==> src/rtl/ex_mem_pipe_reg_pkg.sv <==
// Shared definitions for the EX->MEM pipeline register: branch funct3 encodings
// and the width of one packed pipe entry.
package ex_mem_pipe_reg_pkg;

  typedef enum logic [2:0] {
    BR_BEQ  = 3'b000,
    BR_BNE  = 3'b001,
    BR_BLT  = 3'b100,
    BR_BGE  = 3'b101,
    BR_BLTU = 3'b110,
    BR_BGEU = 3'b111
  } br_funct3_e;

  // memToReg, regWrite, memRead, memWrite
  localparam int ENTRY_CTRL_BITS = 4;

  // Entry = control bits + ALU/link value + store data + destination register.
  function automatic int pipe_entry_width(input int word_bits, input int reg_bits);
    return ENTRY_CTRL_BITS + 2 * word_bits + reg_bits;
  endfunction

endpackage

==> src/rtl/ex_branch_cmp.sv <==
// Combinational branch condition: evaluates the funct3 compare mode on the
// forwarded operands. Undefined funct3 codes never take.
module ex_branch_cmp
  import ex_mem_pipe_reg_pkg::*;
#(
  parameter int WORD_BITWIDTH = 32
) (
  input  logic [2:0]               i_funct3,
  input  logic [WORD_BITWIDTH-1:0] i_a,
  input  logic [WORD_BITWIDTH-1:0] i_b,
  output logic                     o_cond
);

  logic w_eq;
  logic w_lt_s;
  logic w_lt_u;

  assign w_eq   = (i_a == i_b);
  assign w_lt_s = ($signed(i_a) < $signed(i_b));
  assign w_lt_u = (i_a < i_b);

  always_comb begin
    o_cond = 1'b0;
    case (i_funct3)
      BR_BEQ:  o_cond = w_eq;
      BR_BNE:  o_cond = ~w_eq;
      BR_BLT:  o_cond = w_lt_s;
      BR_BGE:  o_cond = ~w_lt_s;
      BR_BLTU: o_cond = w_lt_u;
      BR_BGEU: o_cond = ~w_lt_u;
      default: o_cond = 1'b0;
    endcase
  end

endmodule

==> src/rtl/ex_mem_pipe_reg.sv <==
// EX->MEM pipeline register with valid/ready handshake, one-entry skid buffer,
// flush, and in-stage branch/jump resolution producing a one-cycle PCSrc pulse.
module ex_mem_pipe_reg
  import ex_mem_pipe_reg_pkg::*;
#(
  parameter int WORD_BITWIDTH    = 32,
  parameter int REG_NUM_BITWIDTH = 5,
  parameter int FLUSH_ON_TAKEN   = 1
) (
  input  logic                        clk,
  input  logic                        rst,
  input  logic                        ex_valid,
  output logic                        ex_ready,
  input  logic                        flush,
  input  logic                        memToReg,
  input  logic                        regWrite,
  input  logic                        memRead,
  input  logic                        memWrite,
  input  logic                        branch,
  input  logic                        jump,
  input  logic                        jalr,
  input  logic [2:0]                  br_funct3,
  input  logic [WORD_BITWIDTH-1:0]    cmp_a,
  input  logic [WORD_BITWIDTH-1:0]    cmp_b,
  input  logic [WORD_BITWIDTH-1:0]    ALUresult,
  input  logic [WORD_BITWIDTH-1:0]    readData2,
  input  logic [REG_NUM_BITWIDTH-1:0] regToWrite,
  input  logic [WORD_BITWIDTH-1:0]    ex_pc,
  input  logic [WORD_BITWIDTH-1:0]    ex_imm,
  output logic                        mem_valid,
  input  logic                        mem_ready,
  output logic                        mem_memToReg,
  output logic                        mem_memRead,
  output logic                        mem_memWrite,
  output logic                        mem_regWrite,
  output logic [WORD_BITWIDTH-1:0]    mem_ALUresult,
  output logic [WORD_BITWIDTH-1:0]    mem_readData2,
  output logic [REG_NUM_BITWIDTH-1:0] mem_regToWrite,
  output logic                        PCSrc,
  output logic [WORD_BITWIDTH-1:0]    branch_pc
);

  localparam int ENTRY_W = pipe_entry_width(WORD_BITWIDTH, REG_NUM_BITWIDTH);

  typedef struct packed {
    logic                        mem_to_reg;
    logic                        reg_write;
    logic                        mem_read;
    logic                        mem_write;
    logic [WORD_BITWIDTH-1:0]    alu_result;
    logic [WORD_BITWIDTH-1:0]    store_data;
    logic [REG_NUM_BITWIDTH-1:0] rd;
  } entry_t;

  logic [ENTRY_W-1:0]       r_out;
  logic [ENTRY_W-1:0]       r_skid;
  logic                     r_mem_valid;
  logic                     r_skid_full;
  logic                     r_ex_ready;
  logic                     r_pcsrc;
  logic [WORD_BITWIDTH-1:0] r_branch_pc;
  logic                     r_drop_next;

  logic                     w_cond;
  logic                     w_is_jump;
  logic                     w_taken;
  logic                     w_accept;
  logic                     w_advance;
  logic                     w_taken_accept;
  logic [WORD_BITWIDTH-1:0] w_target;
  logic [WORD_BITWIDTH-1:0] w_link;
  entry_t                   w_in_s;
  logic [ENTRY_W-1:0]       w_in;
  entry_t                   w_out_s;

  ex_branch_cmp #(
    .WORD_BITWIDTH(WORD_BITWIDTH)
  ) u_branch_cmp (
    .i_funct3(br_funct3),
    .i_a     (cmp_a),
    .i_b     (cmp_b),
    .o_cond  (w_cond)
  );

  assign w_is_jump = jump | jalr;
  assign w_taken   = w_is_jump | (branch & w_cond);
  assign w_target  = jalr ? (ALUresult & ~WORD_BITWIDTH'(1)) : (ex_pc + ex_imm);
  assign w_link    = w_is_jump ? (ex_pc + WORD_BITWIDTH'(4)) : ALUresult;

  // The cycle after a taken accept carries a wrong-path instruction; it is ignored.
  assign w_accept       = ex_valid & r_ex_ready & ~flush & ~r_drop_next;
  assign w_advance      = ~r_mem_valid | mem_ready;
  assign w_taken_accept = w_accept & w_taken;

  always_comb begin
    w_in_s            = '0;
    w_in_s.mem_to_reg = memToReg;
    w_in_s.reg_write  = regWrite;
    w_in_s.mem_read   = memRead;
    w_in_s.mem_write  = memWrite;
    w_in_s.alu_result = w_link;
    w_in_s.store_data = readData2;
    w_in_s.rd         = regToWrite;
  end

  assign w_in    = w_in_s;
  assign w_out_s = entry_t'(r_out);

  always_ff @(posedge clk or negedge rst) begin
    if (!rst) begin
      r_out       <= '0;
      r_skid      <= '0;
      r_mem_valid <= 1'b0;
      r_skid_full <= 1'b0;
      r_ex_ready  <= 1'b1;
      r_pcsrc     <= 1'b0;
      r_branch_pc <= '0;
      r_drop_next <= 1'b0;
    end else if (flush) begin
      r_mem_valid <= 1'b0;
      r_skid_full <= 1'b0;
      r_ex_ready  <= 1'b1;
      r_pcsrc     <= 1'b0;
      r_drop_next <= 1'b0;
    end else begin
      r_pcsrc     <= w_taken_accept;
      r_drop_next <= (FLUSH_ON_TAKEN != 0) && w_taken_accept;
      if (w_taken_accept) begin
        r_branch_pc <= w_target;
      end

      if (w_advance) begin
        if (r_skid_full) begin
          // Skid drains first; a simultaneous accept refills it to keep order.
          r_out       <= r_skid;
          r_mem_valid <= 1'b1;
          r_skid_full <= w_accept;
          r_ex_ready  <= ~w_accept;
          if (w_accept) begin
            r_skid <= w_in;
          end
        end else begin
          r_mem_valid <= w_accept;
          r_ex_ready  <= 1'b1;
          if (w_accept) begin
            r_out <= w_in;
          end
        end
      end else if (w_accept) begin
        r_skid      <= w_in;
        r_skid_full <= 1'b1;
        r_ex_ready  <= 1'b0;
      end
    end
  end

  assign ex_ready       = r_ex_ready;
  assign mem_valid      = r_mem_valid;
  assign mem_memToReg   = w_out_s.mem_to_reg & r_mem_valid;
  assign mem_regWrite   = w_out_s.reg_write & r_mem_valid;
  assign mem_memRead    = w_out_s.mem_read & r_mem_valid;
  assign mem_memWrite   = w_out_s.mem_write & r_mem_valid;
  assign mem_ALUresult  = w_out_s.alu_result;
  assign mem_readData2  = w_out_s.store_data;
  assign mem_regToWrite = w_out_s.rd;
  assign PCSrc          = r_pcsrc;
  assign branch_pc      = r_branch_pc;

endmodule
==> config.mk <==
export PLATFORM = asap7
export DESIGN_NAME = ex_mem_pipe_reg
export DESIGN_NICKNAME = d
export VERILOG_FILES = /design/src/rtl/ex_mem_pipe_reg_pkg.sv /design/src/rtl/ex_branch_cmp.sv /design/src/rtl/ex_mem_pipe_reg.sv
export SDC_FILE = /design/constraint.sdc
export NUM_CORES = 1
export LEC_CHECK = 0
export BUFFER_PORTS_ARGS = -buffer_cell BUFx2_ASAP7_75t_R
export CAP_MARGIN = 20
export CORE_MARGIN = 1.5
export CORE_UTILIZATION = 60
export CORNER = BC
export CTS_BUF_LIST = BUFx2_ASAP7_75t_R
export CTS_CLUSTER_SIZE = 14
export DETAILED_ROUTE_END_ITERATION = 7
export PLACE_DENSITY = 0.87
export SETUP_SLACK_MARGIN = 10.0
export SLEW_MARGIN = 20
export SYNTH_ARGS = -nofsm -noshare
export SYNTH_HDL_FRONTEND = slang
export SYNTH_SLANG_ARGS = --single-unit
==> constraint.sdc <==
# times in ps, capacitances in fF
create_clock -name clk -period 531 [get_ports clk]
set_clock_uncertainty 5 [all_clocks]
set_input_delay 106.2 -clock clk [delete_from_list [all_inputs] [get_ports clk]]
set_output_delay 106.2 -clock clk [all_outputs]
set_load 1 [all_outputs]
; Yosys cells after proc, flatten, opt, wreduce, memory -nomap -nowiden
; Cells that the tools add are included.
[classes]
n_bitwise = 19
eq_ne = 7
addsub = 2
n_mux = 20
n_reduce_logical = 7
n_lt_le_gt_ge = 2
[ops]
columns = op, count
row1 = $mux 73, 5
row2 = $lt 32x32->1, 2
row3 = $mux 32, 2
row4 = $add 32x3->32 const B, 1
row5 = $add 32x32->32, 1
row6 = $eq 32x32->1, 1
row7 = $eq 3x3->1 const B, 4
row8 = $mux 1, 12
row9 = $and 1x1->1, 9
row10 = $not 1->1, 7
row11 = $pmux 1 s6, 1
row12 = $reduce_and 2->1, 2
row13 = $reduce_bool 2->1, 2
row14 = $eq 3x1->1 const B, 1
row15 = $logic_not 3->1, 1
row16 = $or 1x1->1, 3
row17 = $reduce_and 3->1, 1
row18 = $reduce_bool 3->1, 1
row19 = $ne 2x2->1 const B, 1
[totals]
out_inout_bits = 108
regBits = 182

; Longest topological paths before layout
; Gate-level depths: netlist (run 1).
[depth]
depth_word = 7
ltp_mapped = 12

; Hierarchy
; A second synthesis (run 1) with hierarchy kept.
[unflattened]
hier_cells = 1538
hier_area_um2 = 200.927
[by_module_without_submodules]
columns = mod, seq_area_each_um2, area_each_um2, instances, cells_per_inst
row1 = ex_mem_pipe_reg, 68.993, 180.471, 1, 1344
row2 = ex_branch_cmp, 0.000, 20.456, 1, 194

; Worst setup path after synthesis (run 1)
; No wires, ideal clock.
[synth_path]
path_type = in2reg
from = in cmp_b[27]
to = reg r_branch_pc[16] (netlist: branch_pc[16])
cell_stages = 11
n_path_buf = 1
setup_ps = 14.7
t_arrival_ps = 362.3
path_slack_ps = 149.1
required_ps = 511.3
cell_sequence = XNOR2x2 > AND4x1 > AND4x1 > AND4x1 > AND4x1 > XNOR2x2 > AO21x1 > OR4x2 > NAND2x2 > BUFx3 > OA21x2
[synth_via]
elab_chain_len = 7
elab_cells_between_ends = 11
[synth_rtl]
columns = item, line_no
row1 = start: declaration, ex_mem_pipe_reg.sv:24  ; input logic [WORD_BITWIDTH-1:0] cmp_b,
row2 = $lt 32x32->1 (tied with other cells), ex_branch_cmp.sv:20  ; assign w_lt_u = (i_a < i_b);
row3 = $not 1->1 (on tied branches), "ex_branch_cmp.sv:30, ex_branch_cmp.sv:26, ex_branch_cmp.sv:28"
row4 = $pmux 1 s6 (*), ex_branch_cmp.sv:24  ; case (i_funct3)
row5 = $and 1x1->1 (*), ex_mem_pipe_reg.sv:86  ; assign w_taken = w_is_jump | (branch & w_cond);
row6 = $or 1x1->1 (*), ex_mem_pipe_reg.sv:86
row7 = $and 1x1->1 (*), ex_mem_pipe_reg.sv:93  ; assign w_taken_accept = w_accept & w_taken;
row8 = $reduce_and 2->1 (no source line) (*), -
row9 = end signal: assignment, ex_mem_pipe_reg.sv:129  ; r_branch_pc <= w_target;
row10 = end: declaration, ex_mem_pipe_reg.sv:61  ; logic [WORD_BITWIDTH-1:0] r_branch_pc;
; Every way passes the cells marked *; elsewhere a longest branch is shown, timed or not.
; A chain may end at the register's enable or synchronous reset.

; Worst setup path after layout (run 1)
[layout_path]
from = in cmp_a[30]
to = reg r_branch_pc[19] (netlist: branch_pc[19])
[layout_via]
elab_chain_len = 7
elab_cells_between_ends = 11
[layout_rtl]
columns = item, line_no
row1 = start: declaration, ex_mem_pipe_reg.sv:23  ; input logic [WORD_BITWIDTH-1:0] cmp_a,
row2 = $lt 32x32->1 (tied with other cells), ex_branch_cmp.sv:20
row3 = $not 1->1 (on tied branches), "ex_branch_cmp.sv:30, ex_branch_cmp.sv:26, ex_branch_cmp.sv:28"
row4 = $pmux 1 s6 (*), ex_branch_cmp.sv:24
row5 = $and 1x1->1 (*), ex_mem_pipe_reg.sv:86
row6 = $or 1x1->1 (*), ex_mem_pipe_reg.sv:86
row7 = $and 1x1->1 (*), ex_mem_pipe_reg.sv:93
row8 = $reduce_and 2->1 (no source line) (*), -
; Marks and branches as above.

==> metrics, run 1 <==
Initial Util 0.612; vias in the first global route 13,900; area grow syn2layout 14.7%; worst min-delay path class reg2reg; Main synth FF type DFFASRHQNx1; M3 WL 2090 um; worst path cell trace BUFx2 -> XNOR2x2 -> AND4x1 -> AND4x1 -> AND4x1 -> AND4x1 -> XNOR2x2 -> AO21x1 -> OR4x2 -> NAND2x2 -> OA21x2; drt wl/cell between 2 and 2.5 um; post-synth top area cell DFFASRHQNx1; RSZ-0062 raised after global routing false; layout cell share with drive strength beyond 1 0.426; Post-layout nets 2,104; Reg2Reg Capture Point r_skid[39]; Critical Path Sink branch_pc[19]; Setup crit start kind input pin; H-tree levels 4; min cycle time layout 421 ps; Root Driver BUFx2; hold_buf cts 0; Final GP Congestion 0.576; Final Power roughly 1.7 mW; WS Path Type in2reg; Crit. Startpoint cmp_a[30]; Max clock buf depth 2; num ports 320; antenna-violating nets left 0; Lkg Pwr 127 nW; CP dominant cell by count AND4x1; final hold vios 0; final slew viol count 0; worst skew pair latency 65 ps; setup TNS 0 ps; Worst path top cell family by delay simple AND/OR/NAND/NOR gates; CP max stage delay 64 ps; Mean Syn Cell Area 0.131 um2; Worst VDD drop 2.59 mV; slew margin rel. 0.264; dpl cell area 223 um2; fin area 227 um2; Core Area roughly 320 um2; crit path max fanout 33; status completed; final WL 4580 um; fin crit share 0.793; Sink Count 182; Required @ worst endpoint 574 ps; Synth Cell Area just under 200 um2; post-synth cell types 46; DRC Markers 0; Final Util 0.702; DR pass1 iterations 4; TritonCTS clock tree done; largest net degree at the start of global routing 93; M4 wire length 707 um; CTS Buf Count 17; ant diodes 0; worst path arrival time 464 ps; top cells by area, synth DFFASRHQNx1 (35%), AO21x1 (8.4%), OA211x2 (5.5%); Max-Cap Viols 0; full die area around 450 um2; sequential-to-total area share from yosys stat 0.349; CTS clk-pin slew, worst paths 34 ps; DRT iter0 DRCs 362; setup violators final 0; via count 15,200; Site Rows 66; post-DP HPWL 3630 um; PostCTS Resize Cnt 0; placed cells between 2,000 and 2,500; Synth Instances 1,509; worst-margin pin slew 235 ps; Max Freq between 2000 and 2500 MHz; worst reg2reg path startpoint r_skid_full; Die Width 21.2 um; fillcell total 1,692; total track usage 0.121; asr flop ratio synth 1.00; worst-case reg-to-reg path depth 5; first-pass GRT wire length 7160 um; top-area cell type share of the netlist area 0.349; number of cells on the critical path 11; global route total overflow 0; pwr dens ~7600 nW/um2; Yosys reg bits 182; nature of the critical path endpoint flip-flop; postcts setup bufs 0; Via density ~7.5; Die Y 21.2 um; synth warn 1; slowest CP cell NAND2x2; R2R Setup Slk 211 ps; CP Buf/Inv Count 1; fin cells 2,036; M2 wire length 1560 um; # port buffers between 300 and 400
==> layout by cell type (no fill, tap or decap), types with 4 or more instances in the layout <==
cell type	synthesis	routed
AND2x2	103	103
AO211x2	4	4
AND3x1	41	41
INVx4	0	4
OA211x2	94	94
XNOR2x2	51	51
INVx1	155	155
AO221x1	7	7
OA21x2	50	50
OAI21x1	18	18
OR2x2	30	30
MAJx2	30	30
NOR2x1	84	84
NAND2x1	97	97
XOR2x2	61	61
DFFASRHQNx1	182	182
OR4x1	5	5
OA31x2	4	4
BUFx3	3	7
AO22x1	10	10
AO21x1	189	189
AOI21x1	70	70
TIEHIx1	1	182
BUFx6f	2	6
AO32x1	4	4
BUFx2	145	335
AND4x1	20	20
AO31x2	7	7
OR3x1	12	11
==> worst reg2reg max path: stages, from the launching register on <==
cell and delay (ps):
DFFASRHQNx1 51, BUFx6f 24, INVx1 47, OA21x2 82
OA211x2 85, AOI21x1 12
==> flip-flops by register name, summed over array words and instances (netlist names) <==
| name | cells |
|---|---|
| r_drop_next | 1 |
| mem_valid | 1 |
| r_skid_full | 1 |
| r_skid | 73 |
| branch_pc | 32 |
| ex_ready | 1 |
| r_out | 73 |
==> synth_stat cells, types with 12 or more instances <==
library cell	instances
BUFx2	145
XNOR2x2	51
AOI21x1	70
OR3x1	12
OAI21x1	18
DFFASRHQNx1	182
XOR2x2	61
OA211x2	94
AND3x1	41
NOR2x1	84
AND2x2	103
INVx1	155
AND4x1	20
OR2x2	30
NAND2x1	97
AO21x1	189
MAJx2	30
OA21x2	50
==> how the worst min path moves through the flow <==
stage                     depth (start not counted)   endpoint      start  slack [ps]
after floorplan                                   1  r_out[40]  r_out[40]          33
after global placement                            1  r_out[21]  r_out[21]          34
after detailed placement                          1  r_out[10]  r_out[10]          34
after CTS                                         1  r_out[10]  r_out[10]          35
after global routing                              1  r_out[47]  r_out[47]          36
final                                             1  r_out[60]  r_out[60]          35
==> stage by stage <==
stage | worst slack (ps) | hold WS (ps)
finish | 110 | 35.0
global route | 110 | 36.2
CTS | 122 | 35.2
detailed placement | 53.5 | 34.3
global placement | 57.5 | 34.0
floorplan | 149 | 33.0
==> area by class of cell <==
cell class | count | area, um2 | share of cell area
clock inverters | 15 | 2.27 | 0.0100
repair buffers | 333 | 25.1 | 0.111
multi-input cells | 1020 | 111 | 0.488
flip-flops and latches | 182 | 69.0 | 0.304
clock buffers | 17 | 1.24 | 0.00546
tie cells | 182 | 7.96 | 0.0351
well taps | 132 | 3.85 | 0.0170
inverters | 155 | 6.78 | 0.0299
==> cell families (layout without fill, tap and decap cells) <==
| family | Yosys count | in the layout | share of synthesized area |
|---|---|---|---|
| simple gates | 406 | 406 | 0.188 |
| xor+xnor | 115 | 115 | 0.0934 |
| buf+inv | 306 | 520 | 0.0911 |
| fa+ha+maj | 31 | 31 | 0.0209 |
| compound gates | 468 | 468 | 0.258 |
| flops | 182 | 182 | 0.349 |
| other cells | 1 | 182 | 0.000221 |
==> where the power goes <==
group	switching (mW)	leakage [nW]	internal, mW
Sequential	0.104	22.0	0.682
Combinational	0.303	103	0.372
Clock	0.202	1.84	0.0678
Total	0.609	127	1.12
==> metal layers <==
layer | up-vias | part of all wire | GRT usage
M3 | 1238 | 0.46 | 0.227
M6 | 6 | 0 | 0
M5 | 6 | 0.048 | 0.0388
M1 | 5591 | - | -
M7 | - | 0 | 0
M2 | 8164 | 0.34 | 0.284
M4 | 208 | 0.15 | 0.0461
Power figures use the tool's default switching activity.
==> run 2: changes to the inputs <==
--- a/config.mk
+++ b/config.mk
@@ -8,12 +8,12 @@
 export BUFFER_PORTS_ARGS = -buffer_cell BUFx2_ASAP7_75t_R
 export CAP_MARGIN = 20
 export CORE_MARGIN = 1.5
-export CORE_UTILIZATION = 60
+export CORE_UTILIZATION = 52
 export CORNER = BC
 export CTS_BUF_LIST = BUFx2_ASAP7_75t_R
 export CTS_CLUSTER_SIZE = 14
 export DETAILED_ROUTE_END_ITERATION = 7
-export PLACE_DENSITY = 0.87
+export PLACE_DENSITY = 0.8
 export SETUP_SLACK_MARGIN = 10.0
 export SLEW_MARGIN = 20
 export SYNTH_ARGS = -nofsm -noshare
==> constraint.sdc (replaced) <==
# times in ps, capacitances in fF
create_clock -name clk -period 385 [get_ports clk]
set_clock_uncertainty 5 [all_clocks]
set_input_delay 77 -clock clk [delete_from_list [all_inputs] [get_ports clk]]
set_output_delay 77 -clock clk [all_outputs]
set_load 1 [all_outputs]
==> metrics, run 2 (synthesis results as in run 1) <==
status completed; worst-margin pin slew 159 ps (-76.0 ps); M2 wire length 1620 um (+4.0%); worst min-delay path class in2async; crit path max fanout 19 (-42%); Lkg Pwr 127 nW (+0.22%); fin area 227 um2 (+0.11%); largest net degree at the start of global routing 78 (-16%); M4 wire length 737 um (+4.2%); drt wl/cell 2.35 um (+4.5%); slew margin rel. 0.502 (+0.238); H-tree levels 4 (unchanged); Final GP Congestion 0.569 (-1.4%); fillcell total 2,088 (+23%); final hold vios 0 (unchanged); Max-Cap Viols 0 (unchanged); Required @ worst endpoint 428 ps (-146 ps); setup violators final 0 (unchanged); fin crit share 0.840; WS Path Type in2reg; full die area 507 um2 (+13%); worst path arrival time 366 ps (-98 ps); Max clock buf depth 2 (unchanged); CTS Buf Count 17 (unchanged); worst path cell trace BUFx2 -> XNOR2x2 -> AND4x1 -> AND4x1 -> AND4x1 -> AND4x1 -> XNOR2x2 -> AO21x1 -> OR4x2 -> BUFx3 -> AO21x1 -> OAI21x1; hold_buf cts 0 (unchanged); R2R Setup Slk 134 ps (-76 ps); num ports 320 (unchanged); Sink Count 182 (unchanged); final WL 4830 um (+5.5%); antenna-violating nets left 0 (unchanged); Worst VDD drop 2.66 mV (+2.6%); ant diodes 0 (unchanged); Max Freq 3090 MHz; first-pass GRT wire length 7310 um (+2.0%); area of the multi-input gates 111 um2 (unchanged); DRC Markers 0 (unchanged); Via density 7.31 (-2.2%); Site Rows 71 (+7.6%); area grow syn2layout 14.9%; total track usage 0.113 (-0.00822); RSZ-0062 raised after global routing false; dpl cell area 225 um2 (+0.65%); worst-case reg-to-reg path depth 7 (+2); Die Y 22.5 um (+6.4%); # port buffers 319 (unchanged); Setup crit start kind input pin; vias in the first global route 13,700 (-1.3%); final slew viol count 0 (unchanged); global route total overflow 0 (unchanged); DR pass1 iterations 4 (unchanged); most frequent cells in the layout BUFx2 (337), AO21x1 (189), DFFASRHQNx1 (182), TIEHIx1 (182), INVx1 (155); min cycle time layout 324 ps; post-DP HPWL 3900 um (+7.3%); nature of the critical path endpoint flip-flop; CTS clk-pin slew, worst paths 34 ps (about the same); DRT iter0 DRCs 383 (+5.8%); M3 WL 2250 um (+7.9%); layout cell share with drive strength beyond 1 0.429 (+0.00330); Reg2Reg Capture Point r_out[39]; Initial Util 0.529 (-0.0825); Core Area 374 um2 (+16%); worst skew pair latency 66 ps (about the same); commonest non-fill, non-tap cell in the layout BUFx2; Post-layout nets 2,115 (+0.52%); PostCTS Resize Cnt 0 (unchanged); Die Width 22.5 um (+6.4%); pwr dens 10,400 nW/um2 (+37%); CP max stage delay 38 ps (-26 ps); TritonCTS clock tree done; setup TNS 0 ps (unchanged); via count 15,000 (-1.2%); Root Driver BUFx2; slowest CP cell OR4x2; CP dominant cell by count AND4x1; postcts setup bufs 0 (unchanged); sequential cell area 69.0 um2 (unchanged); worst reg2reg path startpoint r_drop_next
[run 2: cell count changes in the layout (fill, tap and decap cells not counted), sizes merged]
cell     change
INV          +1
BUF         +13
CKINVDC      -3
[run 2: area by class of cell]
type                    count  area share
flip-flops and latches    182       0.304
multi-input cells        1020       0.488
tie cells                 182      0.0350
repair buffers            344       0.114
clock inverters            13     0.00545
well taps                 142      0.0182
inverters                 155      0.0298
clock buffers              19     0.00609
[run 2: where the power goes]
group	switching, mW	internal, mW
sequential	0.141	0.940
combinational	0.426	0.515
clock	0.259	0.0876
[run 2: worst max path at each step]
stage,start,cells past startpoint,end
finish,cmp_b[27],12,branch_pc[13]
CTS,cmp_b[27],12,branch_pc[17]
detailed placement,cmp_a[27],12,branch_pc[17]
global placement,cmp_a[27],12,branch_pc[29]
global route,cmp_a[27],12,branch_pc[2]
floorplan,cmp_b[27],11,branch_pc[16]
[run 2: metal layers]
metal / track usage / share of wire / vias up
M7: 0 / 0 / -
M6: 0 / 0 / 0
M5: 0.0354 / 0.045 / 2
M4: 0.0621 / 0.15 / 179
M3: 0.219 / 0.47 / 1072
M2: 0.238 / 0.34 / 8165
M1: - / - / 5615
[run 2: through the flow]
stage | worst slack, ps | power, mW | hold WS (ps) | util | std cells
floorplan | 32.3 | 1.82 | 33.0 | - | 1690
global placement | 4.77 | 2.02 | 33.9 | 0.601 | 2025
detailed placement | 1.92 | 2.04 | 34.4 | 0.601 | 2025
CTS | 70.8 | 2.38 | 11.1 | 0.608 | 2057
global route | 65.1 | 2.45 | 6.71 | 0.608 | 2057
finish | 61.5 | 2.37 | 9.88 | 0.608 | 2057
[run 2: critical path: cells and delay by family]
| family | cells | cell delay, ps |
|---|---|---|
| AO/OA/AOI/OAI | 3 | 45 |
| AND/OR/NAND/NOR | 5 | 148 |
| buffers and inverters | 2 | 41 |
| XOR/XNOR | 2 | 47 |
==> run 3: changes to the inputs <==
--- a/config.mk
+++ b/config.mk
@@ -5,15 +5,16 @@
 export SDC_FILE = /design/constraint.sdc
 export NUM_CORES = 1
 export LEC_CHECK = 0
+export ABC_AREA = 1
 export BUFFER_PORTS_ARGS = -buffer_cell BUFx2_ASAP7_75t_R
 export CAP_MARGIN = 20
 export CORE_MARGIN = 1.5
-export CORE_UTILIZATION = 52
+export CORE_UTILIZATION = 58
 export CORNER = BC
 export CTS_BUF_LIST = BUFx2_ASAP7_75t_R
 export CTS_CLUSTER_SIZE = 14
 export DETAILED_ROUTE_END_ITERATION = 7
-export PLACE_DENSITY = 0.8
+export PLACE_DENSITY = 0.84
 export SETUP_SLACK_MARGIN = 10.0
 export SLEW_MARGIN = 20
 export SYNTH_ARGS = -nofsm -noshare
==> constraint.sdc (replaced) <==
# times in ps, capacitances in fF
create_clock -name clk -period 310 [get_ports clk]
set_clock_uncertainty 5 [all_clocks]
set_input_delay 62 -clock clk [delete_from_list [all_inputs] [get_ports clk]]
set_output_delay 62 -clock clk [all_outputs]
set_load 1 [all_outputs]
==> metrics, run 3 <==
status completed; Sink Count 182 (unchanged); full die area 487 um2 (-3.9%); post-synth cell types 32 (-30%); Die Width 22.1 um (-2.0%); sequential-to-total area share from yosys stat 0.327 (-0.0213); post-DP HPWL 3920 um (+0.72%); num ports 320 (unchanged); DR pass1 iterations 6 (+2); asr flop ratio synth 1.00 (unchanged); Site Rows 70 (-1.4%); Max-Cap Viols 0 (unchanged); antenna-violating nets left 0 (unchanged); final hold vios 0 (unchanged); RSZ-0062 raised after global routing false; top cells by area, synth DFFASRHQNx1 (33%), NOR2x1 (11%), AO21x1 (10%); slowest CP cell BUFx6f; Yosys reg bits 182 (unchanged); TritonCTS clock tree done; setup violators final 0 (unchanged); CTS Buf Count 17 (unchanged); crit path max fanout 28 (+9); min cycle time layout between 200 and 300 ps; Max Freq 3830 MHz; Synth Instances 1,765 (+17%); final slew viol count 0 (unchanged); total track usage 0.118 (+0.00525); Initial Util 0.587 (+0.0571); Die Y 22.1 um (-2.0%); largest net degree at the start of global routing 83 (+6.4%); WS Path Type in2reg; hold_buf cts 39 (+39); DRC Markers 0 (unchanged); Max clock buf depth 2 (unchanged); Final GP Congestion 0.600 (+5.6%); synth warn 1 (unchanged); layout cell share with drive strength beyond 1 0.325 (-0.104); vias in the first global route 15,400 (+12%); Final Util 0.697 (+0.0892); DRT iter0 DRCs 303 (-21%); Root Driver BUFx2; Core Area 359 um2 (-3.9%); worst skew pair latency 66 ps (about the same); most frequent cells in the layout BUFx2 (380), INVx1 (261), NOR2x1 (253), AO21x1 (251); Required @ worst endpoint 363 ps (-64 ps); area grow syn2layout 18.9%; top-area cell type share of the netlist area 0.327 (-0.0213); postcts setup bufs 0 (unchanged); CTS clk-pin slew, worst paths 37 ps (+2 ps); Worst VDD drop 4.08 mV (+53%); ant diodes 0 (unchanged); Post-layout nets 2,481 (+17%); fin crit share 0.842; Setup crit start kind input pin; Synth Cell Area 211 um2 (+6.5%); Final Power 3.05 mW (+29%); Main synth FF type DFFASRHQNx1; CP max stage delay 26 ps (-12 ps); final WL 4780 um (-1.1%); pwr dens 12,200 nW/um2 (+17%); most common cell in the netlist INVx1; slew margin rel. 0.491 (-0.0105); nature of the critical path endpoint flip-flop; drt wl/cell 1.97 um (-16%); Via density 6.72 (-8.1%); worst-margin pin slew 163 ps (+3.38 ps); fin cells 2,421 (+18%); worst path arrival time 314 ps (-52 ps); placed cells 2,345 (+16%); synth cell count leaders INVx1 (262), NOR2x1 (254), AO21x1 (251); # port buffers 319 (unchanged); global route total overflow 0 (unchanged); Lkg Pwr 131 nW (+3.2%); commonest non-fill, non-tap cell in the layout BUFx2; H-tree levels 4 (unchanged); Mean Syn Cell Area 0.119 um2 (-9.0%); post-synth top area cell DFFASRHQNx1; worst min-delay path class in2reg; first-pass GRT wire length 7550 um (+3.4%); worst path cell trace BUFx2 -> XOR2x2 -> NOR2x1 -> NAND2x1 -> NOR2x1 -> NAND2x1 -> INVx1 -> NAND2x1 -> NOR3x1 -> OAI21x1 -> OAI21x1 -> OAI21x1 -> AOI21x1 -> BUFx6f -> NAND2x1 -> OAI21x1; via count 16,300 (+8.2%); PostCTS Resize Cnt 0 (unchanged)
run 3: area by class of cell:
class | instances | area, um2
Multi-Input combinational cell | 1180 | 120
Fill cell | 1844 | 109
Sequential cell | 182 | 69.0
Timing Repair Buffer | 442 | 34.3
Inverter | 263 | 11.5
Tie cell | 182 | 7.96
Tap cell | 140 | 4.08
Clock inverter | 14 | 2.22
Clock buffer | 18 | 1.31
run 3: path summary, 6_finish.rpt:
path | startpoint | endpoint | slack [ps] | cells after the start
worst max-delay path | cmp_b[22] | branch_pc[8] | 49 | 16
worst min-delay path | ex_pc[0] | branch_pc[0] | 8 | 3
worst max register to register | ex_ready | r_out[38] | 65 | 8
worst min register to register | branch_pc[2] | branch_pc[2] | 33 | 1
max in group asynchronous | rst | r_out[43] | 172 | 4
min in group asynchronous | rst | r_out[5] | 19 | 3
run 3: critical path: cells and delay by family:
kind            cells  cell delay [ps]
compound gates      5               61
xor+xnor            1               26
buf+inv             3               48
simple gates        7               97
run 3: per-stage QoR:
stage / TNS [ps] / hold slack (ps) / area, um2 / setup slack (ps)
detailed placement: -176 / 32.8 / 244 / -12.6
CTS: 0 / 0.0767 / 250 / 53.7
finish: 0 / 8.05 / 251 / 49.1
global route: 0 / 0.189 / 251 / 46.2
floorplan: 0 / 31.2 / 219 / 6.80
global placement: -64.3 / 32.3 / 244 / -5.84
run 3: routing by layer:
layer / wire, um / GRT usage / vias up / part of all wire
M7: 0 / 0 / - / 0
M6: 0 / 0 / 8 / 0
M5: 197 / 0.0295 / 8 / 0.041
M4: 708 / 0.0478 / 197 / 0.15
M3: 2260 / 0.233 / 1085 / 0.47
M2: 1610 / 0.269 / 8626 / 0.34
M1: - / - / 6338 / -
run 3: where the power goes:
group / total, mW / switching (mW) / internal, mW / leakage, nW
clock: 0.472 / 0.352 / 0.120 / 1.89
combinational: 1.27 / 0.618 / 0.650 / 108
sequential: 1.31 / 0.181 / 1.13 / 21.4
run 3: logic make-up after synthesis:
family | share of synthesized area
flip-flops | 0.327
adder cells (fa/ha/maj) | 0.00906
AND/OR/NAND/NOR | 0.257
AO/OA/AOI/OAI | 0.242
other | 0.000208
buffers and inverters | 0.103
XOR/XNOR | 0.0609
